<file path="config.mk">
export PLATFORM = asap7
export DESIGN_NAME = cpt_mod_updown
export DESIGN_NICKNAME = d
export VERILOG_FILES = /design/src/rtl/cpt_pkg.sv /design/src/rtl/cpt_next_value.sv /design/src/rtl/cpt_mod_updown.sv
export SDC_FILE = /design/constraint.sdc
export NUM_CORES = 1
export LEC_CHECK = 0
export BUFFER_PORTS_ARGS = -buffer_cell BUFx2_ASAP7_75t_R
export CELL_PAD_IN_SITES_DETAIL_PLACEMENT = 1
export CELL_PAD_IN_SITES_GLOBAL_PLACEMENT = 1
export CORE_ASPECT_RATIO = 1.25
export CORE_UTILIZATION = 34
export CORNER = BC
export DETAILED_ROUTE_END_ITERATION = 8
export MAX_ROUTING_LAYER = M5
export PLACE_DENSITY_LB_ADDON = 0.1
export SKIP_CTS_REPAIR_TIMING = 1
export SYNTH_ARGS = -nofsm -noshare
export SYNTH_HDL_FRONTEND = slang
export SYNTH_HIERARCHICAL = 1
export SYNTH_MINIMUM_KEEP_SIZE = 0
export SYNTH_SLANG_ARGS = --single-unit
</file>
<file path="constraint.sdc">
# times in ps, capacitances in fF
create_clock -name Clk -period 170 [get_ports Clk]
set_clock_uncertainty 5 [all_clocks]
set_input_delay 8.5 -clock Clk [delete_from_list [all_inputs] [get_ports Clk]]
set_output_delay 8.5 -clock Clk [all_outputs]
set_load 10 [all_outputs]
</file>
<file path="src/rtl/cpt_pkg.sv">
// Shared constants and helpers for the modulo up/down counter family.
package cpt_pkg;

  typedef enum logic {
    CPT_DIR_DOWN = 1'b0,
    CPT_DIR_UP   = 1'b1
  } cpt_dir_e;

  // Ceiling log2; used only at elaboration to validate counter parameters.
  function automatic int unsigned cpt_clog2(input int unsigned value);
    int unsigned result;
    result = 0;
    if (value > 1) begin
      for (int unsigned i = 0; i < 32; i++) begin
        if (((value - 1) >> i) != 0) result = i + 1;
      end
    end
    return result;
  endfunction

endpackage

</file>
<file path="src/rtl/cpt_next_value.sv">
// Combinational next-count, wrap detection and load clamp for cpt_mod_updown.
module cpt_next_value
  import cpt_pkg::*;
#(
  parameter int WIDTH  = 4,
  parameter int MODULO = 10
) (
  input  logic [WIDTH-1:0] q_i,
  input  logic             up_i,
  input  logic [WIDTH-1:0] load_val_i,
  output logic [WIDTH-1:0] next_o,
  output logic             wrap_o,
  output logic [WIDTH-1:0] load_clamp_o
);

  // One extra bit so MODULO == 2**WIDTH is representable in the compare.
  localparam logic [WIDTH:0]   MOD_EXT = (WIDTH+1)'(MODULO);
  localparam logic [WIDTH-1:0] MAX_Q   = WIDTH'(MODULO - 1);

  logic [WIDTH:0] inc_ext;

  always_comb begin
    inc_ext      = {1'b0, q_i} + (WIDTH+1)'(1);
    next_o       = q_i;
    wrap_o       = 1'b0;
    load_clamp_o = ({1'b0, load_val_i} < MOD_EXT) ? load_val_i : MAX_Q;
    if (cpt_dir_e'(up_i) == CPT_DIR_UP) begin
      wrap_o = (inc_ext == MOD_EXT);
      next_o = wrap_o ? '0 : inc_ext[WIDTH-1:0];
    end else begin
      wrap_o = (q_i == '0);
      next_o = wrap_o ? MAX_Q : q_i - WIDTH'(1);
    end
  end

endmodule

</file>
<file path="src/rtl/cpt_mod_updown.sv">
// Modulo-N up/down counter with preset, clamped load, terminal count and wrap pulse.
// Define CPT_MOD_UPDOWN_WRAPCNT_EN to build the saturating WrapCnt event counter.
module cpt_mod_updown
  import cpt_pkg::*;
#(
  parameter int WIDTH         = 4,
  parameter int MODULO        = 10,
  parameter int WRAPCNT_WIDTH = 8
) (
  input  logic             Clk,
  input  logic             nReset,
  input  logic             nSet,
  input  logic             Load,
  input  logic [WIDTH-1:0] LoadVal,
  input  logic             En,
  input  logic             Up,
  output logic [WIDTH-1:0] Q,
  output logic             Tc,
  output logic             Wrap
`ifdef CPT_MOD_UPDOWN_WRAPCNT_EN
  ,
  output logic [WRAPCNT_WIDTH-1:0] WrapCnt
`endif
);

  if (MODULO < 2 || cpt_clog2(MODULO) > WIDTH || WRAPCNT_WIDTH < 1) begin : g_param_check
    $error("cpt_mod_updown: MODULO must lie in 2..2**WIDTH and WRAPCNT_WIDTH >= 1");
  end

  localparam logic [WIDTH-1:0] MAX_Q = WIDTH'(MODULO - 1);

  logic [WIDTH-1:0] q_q, q_d;
  logic             wrap_q, wrap_d;
  logic [WIDTH-1:0] cnt_next;
  logic             cnt_wrap;
  logic [WIDTH-1:0] load_clamp;

  cpt_next_value #(
    .WIDTH  (WIDTH),
    .MODULO (MODULO)
  ) u_next (
    .q_i          (q_q),
    .up_i         (Up),
    .load_val_i   (LoadVal),
    .next_o       (cnt_next),
    .wrap_o       (cnt_wrap),
    .load_clamp_o (load_clamp)
  );

  // Only the counting branch may raise a wrap; preset and load never do.
  always_comb begin
    q_d    = q_q;
    wrap_d = 1'b0;
    if (!nSet) begin
      q_d = MAX_Q;
    end else if (Load) begin
      q_d = load_clamp;
    end else if (En) begin
      q_d    = cnt_next;
      wrap_d = cnt_wrap;
    end
  end

  always_ff @(posedge Clk or negedge nReset) begin
    if (!nReset) begin
      q_q    <= '0;
      wrap_q <= 1'b0;
    end else begin
      q_q    <= q_d;
      wrap_q <= wrap_d;
    end
  end

  assign Q    = q_q;
  assign Wrap = wrap_q;
  assign Tc   = En & cnt_wrap;

`ifdef CPT_MOD_UPDOWN_WRAPCNT_EN
  logic [WRAPCNT_WIDTH-1:0] wcnt_q, wcnt_d;

  always_comb begin
    wcnt_d = wcnt_q;
    if (wrap_d && (wcnt_q != '1)) wcnt_d = wcnt_q + WRAPCNT_WIDTH'(1);
  end

  always_ff @(posedge Clk or negedge nReset) begin
    if (!nReset) wcnt_q <= '0;
    else         wcnt_q <= wcnt_d;
  end

  assign WrapCnt = wcnt_q;
`endif

endmodule

</file>
# == Word-level counts from Yosys, hierarchy flattened ==
# Cells that the tools add are included.
# op_classes
n_addsub,2
order_cmp,1
n_eq_ne,2
muxes,11
n_bitwise,1
reduce_logical,1
# ops
cell,count
$mux 4,7
$add 4x1->5 const B,1
$eq 5x4->1 const B,1
$logic_not 4->1,1
$lt 4x4->1 const B,1
$mux 1,4
$sub 4x1->4 const B,1
$ne 3x1->1 const B,1
$and 1x1->1,1
# totals
reg_bits,5
input_bits,10
out_inout_bits,6
elab_cells,20

# == Depth between registers and ports, before layout ==
# Gate-level depths: netlist of run 1.
# logic_depth
word_depth,7
ltp_mapped,9
ltp_nobuf,8

# == Hierarchy ==
# Netlist of run 1, hierarchy kept.
# by_module_without_submodules
mod,n_inst,cells_per_inst,area_each_um2,seq_area_each_um2
cpt_mod_updown,1,33,4.287,1.895
cpt_next_value,1,36,3.353,0.000

# == Least setup slack after synthesis of run 1 ==
# No wires, ideal clock.
# synth_path
kind,register to register
from,"register q_q[0], in the netlist Q[0]"
to,"register q_q[1], in the netlist Q[1]"
setup_time_ps,5.2
arrival_time_ps,212.2
required_ps,159.8
setup_slack_ps,-52.4
stages_incl_launch_ff,10
path_buffers,1
period_less_slack_ps,222.4
cell_sequence,DFFASRHQNx1 -> INVx1 -> BUFx6f -> INVx4 -> OA211x2 -> OR3x1 -> OA21x2 -> AND2x2 -> AO21x1 -> OA21x2
# synth_via
elab_chain_len,7
elab_cells_between_ends,10
cone_classes,add/sub: 2; eq/ne: 1; mux: 6; reduce/logical: 1
# synth_rtl
item,line_no,source
start: declaration,cpt_mod_updown.sv:32,"logic [WIDTH-1:0] q_q, q_d;"
start signal: assignment,cpt_mod_updown.sv:69,q_q <= q_d;
$add 4x1->5,cpt_next_value.sv:23,"inc_ext = {1'b0, q_i} + (WIDTH+1)'(1);"
$eq 5x4->1,cpt_next_value.sv:28,wrap_o = (inc_ext == MOD_EXT);
$mux 4,cpt_next_value.sv:29,next_o = wrap_o ? '0 : inc_ext[WIDTH-1:0];
$mux 4 (*),cpt_next_value.sv:27,if (cpt_dir_e'(up_i) == CPT_DIR_UP) begin
via cnt_next[1],cpt_mod_updown.sv:34,logic [WIDTH-1:0] cnt_next;
$mux 4 (*),cpt_mod_updown.sv:58,end else if (En) begin
$mux 4 (*),cpt_mod_updown.sv:56,end else if (Load) begin
$mux 4 (*),cpt_mod_updown.sv:54,if (!nSet) begin
# The timed path passes the listed nets; every way through them passes the cells marked *. The select of a mux whose other input is x is not followed.
# A chain may end at the register's enable or synchronous reset.

# == Worst setup path in the final report of run 1 ==
# layout_path
from,"register q_q[0], in the netlist Q[0]"
to,output Tc
# layout_via
elab_chain_len,4
elab_cells_between_ends,5
cone_classes,add/sub: 1; eq/ne: 1; mux: 1; bitwise: 1; reduce/logical: 1
# layout_rtl
item,line_no,source
$add 4x1->5,cpt_next_value.sv:23,
$eq 5x4->1,cpt_next_value.sv:28,
$mux 1 (*),cpt_next_value.sv:27,
via cnt_wrap,cpt_mod_updown.sv:35,logic cnt_wrap;
$and 1x1->1 (*),cpt_mod_updown.sv:76,assign Tc = En & cnt_wrap;
end: declaration,cpt_mod_updown.sv:18,"output logic Tc,"
# The timed path passes the listed nets; every way through them passes the cells marked *.

==> flow_summary.yaml, run 1 <==
place:
  port_buffers: 15
  dp_hpwl_um: 135
  gp_congestion: 0.526
sta:
  worst_pin_slew_ps: 34.9
  relSlewSlack_pct: 89.1
  setup_ws_ps: -22.0
  finalSetupViolations: 5
  fin_crit_ps: 192
  drv_slew: 0
  grt_setup_unrepaired: "yes"
  fin_crit_sh_pct: 113
  maxClockFrequency_mhz: 5210
  hold_violations: 0
logic_synthesis:
  syn_area_um2: 7.64
  yosys_warnings: 33
  yosysUniqueCellTypes: 25
  synth_top_area_cell: "DFFASRHQNx1"
  yosys_register_bits: 5
  syn_avg_cell_area_um2: 0.111
  ys_seq_area_share_pct: 24.8
  netlist_top_cells_area: "DFFASRHQNx1 25%, OA21x2 8.0%, INVx1 7.4%, AO21x1 6.9%, AND2x2 5.7%"
  yosys.area.top_type_share_pct: 24.8
  synth_cells: 69
clock_tree:
  clk_pin_slew_ps: 10
  worstSkewPairLatency_ps: 26
  cts_tree: "built"
  cts_buffer_depth: 2
  cts_max_level: 1
  cts_buffers: 3
  cts.sinks: 5
  clockRootBuffer: "BUFx2"
critical_path:
  crit_fanout: 8
  crit_chain: "INVx3 > INVx4 > BUFx6f > AND3x1 > OA211x2 > AND2x4 > BUFx12f"
  worst-endpoint-arrival_ps: 178
  path_class: "flip-flop to output pin"
  crit_required_ps: 157
  cpPeakStageDelay_ps: 48
  startpoint_type: "flip-flop"
  cp_slowest_cell: "DFFASRHQNx1"
  critPathCaptureType: "output pin"
die:
  die_area_um2: 45.5
  die_x_um: 6.24
  floorplan.initialDensity_pct: 35.4
  rows: 19
  coreArea_um2: 21.6
  ios: 16
  die_h_um: 7.30
outcome:
  run_status: "finished with violations"
  violations: "negative setup slack"
global_route:
  gr-total-overflow: 0
  grt_pass1_wl_um: 271
  grt_pass1_vias: 661
  grt_util_all_layers_pct: 6.19
  grt_max_degree: 9
pwr:
  power_mw: 0.185
  p_per_area_nw_per_um2: 16000
  ir_drop_uv: 4590
  cellLeakagePower_nw: 7.15
detailed_routing:
  vias: 680
  routedWlPerCell_um: 1.20
  drc: 0
  ant_nets: 0
  viasPerCell: 4.79
  drt-pass1-iter-count: 2
  wl_um: 170
  dr.first_iter.drc_count: 15
finish:
  nFillCells: 182
  final_util_pct: 53.5
  final_nets: 115
  syn2layout_area_growth_pct: 51.3
  num_antenna_cells: 0
  drive_gt1_share_pct: 60.6
run:
  maxCapViolations: 0
min_path:
  min_path_type: "primary input to flip-flop"
## flip-flops by register name, indices dropped and copies added (netlist names)
signal,count
Q,4
Wrap,1
## where the power goes
part	switching, mW	internal, mW	leakage [nW]
clock	0.0198	0.0309	0.174
sequential	0.00213	0.0362	0.569
combinational	0.0462	0.0495	6.41
## metal layers
metal | track usage [%] | routed length (um) | up-vias
M5 | 1.56 | 5 | 0
M4 | 0.796 | 7 | 7
M7 | - | 0 | -
M2 | 11.2 | 71 | 364
M1 | - | - | 287
M3 | 9.57 | 86 | 22
M6 | - | 0 | 0
## per-stage QoR
stage | hold WS (ps) | setup TNS [ps] | instances | instance area (um2) | worst slack, ps
global placement | 5.53 | -42.9 | 131 | 10.5 | -15.3
detailed placement | 5.85 | -37.3 | 131 | 10.5 | -13.3
floorplan | -13.4 | -101 | 73 | 7.95 | -32.2
global route | 1.56 | -90.8 | 142 | 11.6 | -28.0
finish | 0.980 | -65.7 | 142 | 11.6 | -22.0
CTS | -29.0 | -72.5 | 135 | 10.8 | -31.4
## final cells by class
class / count / area, um2 / area share, %
Inverter: 15 / 0.787 / 6.81
Clock buffer: 4 / 0.292 / 2.52
Timing Repair Buffer: 31 / 2.67 / 23.1
Tie cell: 5 / 0.219 / 1.89
Multi-Input combinational cell: 44 / 4.59 / 39.7
Sequential cell: 5 / 1.90 / 16.4
Tap cell: 38 / 1.11 / 9.58
## placed cells by master, fill, tap and decap left out
master and count:
AO21x2 1, BUFx6f 1, DFFASRHQNx1 5, AND3x1 5, OR4x1 1, AND2x4 3, AO21x1 6, NAND2x1 1
BUFx2 23, BUFx12f 1, OAI21x1 2, TIEHIx1 5, OR3x1 4, AO31x2 1, AND2x2 4, OR2x2 2
AND4x1 1, INVx4 1, INVx3 1, INVx1 9, OA21x2 6, OA211x2 3, INVx2 4, BUFx3 10
XNOR2x2 1, XOR2x2 1, NOR2x1 2
## cells in the mapped netlist
| library cell | instances |
|---|---|
| AND2x2 | 5 |
| AND2x4 | 2 |
| AND3x1 | 5 |
| AND4x1 | 1 |
| AO21x1 | 6 |
| AO21x2 | 1 |
| AO31x2 | 1 |
| BUFx2 | 1 |
| BUFx3 | 1 |
| BUFx6f | 2 |
| DFFASRHQNx1 | 5 |
| INVx1 | 13 |
| INVx2 | 1 |
| INVx4 | 1 |
| NAND2x1 | 1 |
| NOR2x1 | 2 |
| OA211x2 | 3 |
| OA21x2 | 6 |
| OAI21x1 | 2 |
| OR2x2 | 2 |
| OR3x1 | 4 |
| OR4x1 | 1 |
| TIEHIx1 | 1 |
| XNOR2x2 | 1 |
| XOR2x2 | 1 |
## kinds of logic after synthesis
family,Yosys count,share of synthesized area [%]
compound gates,19,26.9
xor+xnor,2,4.20
buf+inv,19,15.3
flops,5,24.8
other cells,1,0.573
simple gates,23,28.2
## critical path: cells and delay by family (launching register included)
family                 cells  cell delay [ps]
flip-flops                 1               48
buffers and inverters      4               48
AND/OR/NAND/NOR            2               31
AO/OA/AOI/OAI              1               20
## final timing paths
path / start / to / slack, ps / cells past startpoint
min in group asynchronous: nReset / Q[1] / 5 / 4
min reg2reg: Q[3] / Q[3] / 61 / 3
max reg2reg: Q[0] / Q[1] / -16 / 8
max: Q[0] / Tc / -22 / 7
min: LoadVal[3] / Q[3] / 1 / 3
max in group asynchronous: nReset / Q[2] / 143 / 4
(Power assumes the default switching activity.)
==> inputs of run 2 (changes only) <==
CORE_MARGIN = 2.5   (was default)
==> flow_summary.yaml, run 2 (synthesis results as in run 1) <==
global_route:
  grt_max_degree: 9
  gr-total-overflow: 0
  grt_pass1_vias: 611
  grt_pass1_wl_um: 283
  grt_util_all_layers_pct: 2.96
sta:
  fin_crit_sh_pct: 114
  hold_violations: 0
  holdWs_ps: 2.04
  maxClockFrequency_mhz: 5160
  fin_crit_ps: 194
  finalSetupViolations: 4
  drv_slew: 0
  setup_ws_ps: -23.7
  grt_setup_unrepaired: "yes"
  relSlewSlack_pct: 88.9
  worst_pin_slew_ps: 35.6
critical_path:
  crit_top_cell: "OR3x1"
  worst-endpoint-arrival_ps: 202
  crit_required_ps: 178
  critPathCaptureType: "flip-flop"
  r2r_start: "Q[0]"
  reg2reg_depth: 8
  r2r-end: "Q[3]"
  path_class: "flip-flop to flip-flop"
  startpoint_type: "flip-flop"
  r2r_slack_ps: -24
  cpPeakStageDelay_ps: 48
  cp_slowest_cell: "DFFASRHQNx1"
  crit_chain: "INVx3 > BUFx6f > OR3x1 > OR3x1 > OAI21x1 > AO21x2 > OR2x2 > AO31x2"
  crit_fanout: 5
die:
  coreArea_um2: 20.2
  die_h_um: 10.3
  die_x_um: 9.24
  ios: 16
  die_area_um2: 95.2
  floorplan.initialDensity_pct: 37.8
  rows: 18
outcome:
  violations: "negative setup slack"
  run_status: "finished with violations"
clock_tree:
  cts_buffers: 3
  clk_pin_slew_ps: 9
  clockRootBuffer: "BUFx2"
  cts_buffer_depth: 2
  cts_tree: "built"
  cts.sinks: 5
  worstSkewPairLatency_ps: 26
  cts_max_level: 1
pwr:
  cellLeakagePower_nw: 7.23
  pwr-share-clk_pct: 26.4
  power_frac_comb_pct: 52.6
  power_switching_mw: 0.0661
  p_int_mw: 0.117
  p_seq_share_pct: 21.0
  p_sw_share_pct: 36.1
  p_per_area_nw_per_um2: 15800
  ir_drop_uv: 4940
finish:
  largest_register_ffs: 4
  final-seq-area_um2: 1.90
  mostFrequentLayoutCell: "BUFx2"
  num_antenna_cells: 0
  final_nets: 116
  nFillCells: 165
  layout_common_cells: "23 x BUFx2, 10 x BUFx3, 8 x INVx1"
  multi_input_area_um2: 4.59
  final_cells: 141
  final_util_pct: 57.1
  drive_gt1_share_pct: 61.9
  syn2layout_area_growth_pct: 51.1
min_path:
  min_path_cells: 3
  whs_endpoint: "Q[3]"
  min_path_type: "primary input to flip-flop"
  worstHoldStart: "LoadVal[3]"
place:
  dp_cells: 128
  dp_hpwl_um: 159
  port_buffers: 15
  dp_worst_setup_slack_ps: -12.8
  gp_congestion: 0.487
detailed_routing:
  wl_m2_um: 73
  m4_length_um: 23
  viasPerCell: 4.75
  wl_um: 188
  wl_m3_um: 79
  drt-pass1-iter-count: 2
  routedWlPerCell_um: 1.33
  vias: 670
  dr.first_iter.drc_count: 11
  drc: 0
  ant_nets: 0
run:
  maxCapViolations: 0
-- run 2: cell types whose count changed in the layout (fill, tap and decap cells not counted), sizes merged --
cell  previous run  this run
BUF             35        36
-- run 2: critical path, delay by kind of cell (launching register included) --
family | cells | cell delay (ps)
and+or+nand+nor | 3 | 62
DFF | 1 | 48
AOI/OAI and AO/OA | 3 | 35
buffers and inverters | 2 | 29
-- run 2: cell type report --
cell class                      instances  area share (%)
Timing Repair Buffer                   32            23.4
Sequential cell                         5            16.4
Inverter                               15            6.94
Clock buffer                            4            2.53
Multi-Input combinational cell         44            39.8
Tie cell                                5            1.89
Tap cell                               36            9.09
-- run 2: power by group through the flow --
stage | registers (mW) | logic, mW | clock network, mW
after global routing | 0.0386 | 0.100 | 0.0518
after CTS | 0.0384 | 0.0876 | 0.0489
final | 0.0384 | 0.0962 | 0.0484
after global placement | 0.0389 | 0.0873 | 0
after floorplan | 0.0390 | 0.0674 | 0
after detailed placement | 0.0390 | 0.0873 | 0
-- run 2: worst max path at each step --
stage	startpoint	cells past startpoint	slack [ps]	to
6_report	Q[0]	8	-24	Q[3]
5_1_grt	Q[0]	8	-27	Q[3]
4_1_cts	Q[0]	7	-32	Tc
3_5_place_dp	Q[0]	7	-13	Q[3]
3_3_place_gp	Q[0]	7	-13	Q[3]
2_1_floorplan	Q[0]	9	-32	Q[1]
-- run 2: per-layer routing --
layer	GRT usage, %	share of wire, %
M2	4.58	39
M3	3.60	42
M4	1.72	12
M5	1.47	5.9
M6	-	0
M7	-	0
-- run 2: metrics by stage --
stage	TNS, ps	cell area [um2]	power, mW
after global placement	-35.4	10.3	0.126
after floorplan	-101	7.95	0.106
final	-83.7	11.5	0.183
after detailed placement	-35.4	10.3	0.126
after global routing	-105	11.5	0.191
after CTS	-72.7	10.6	0.175
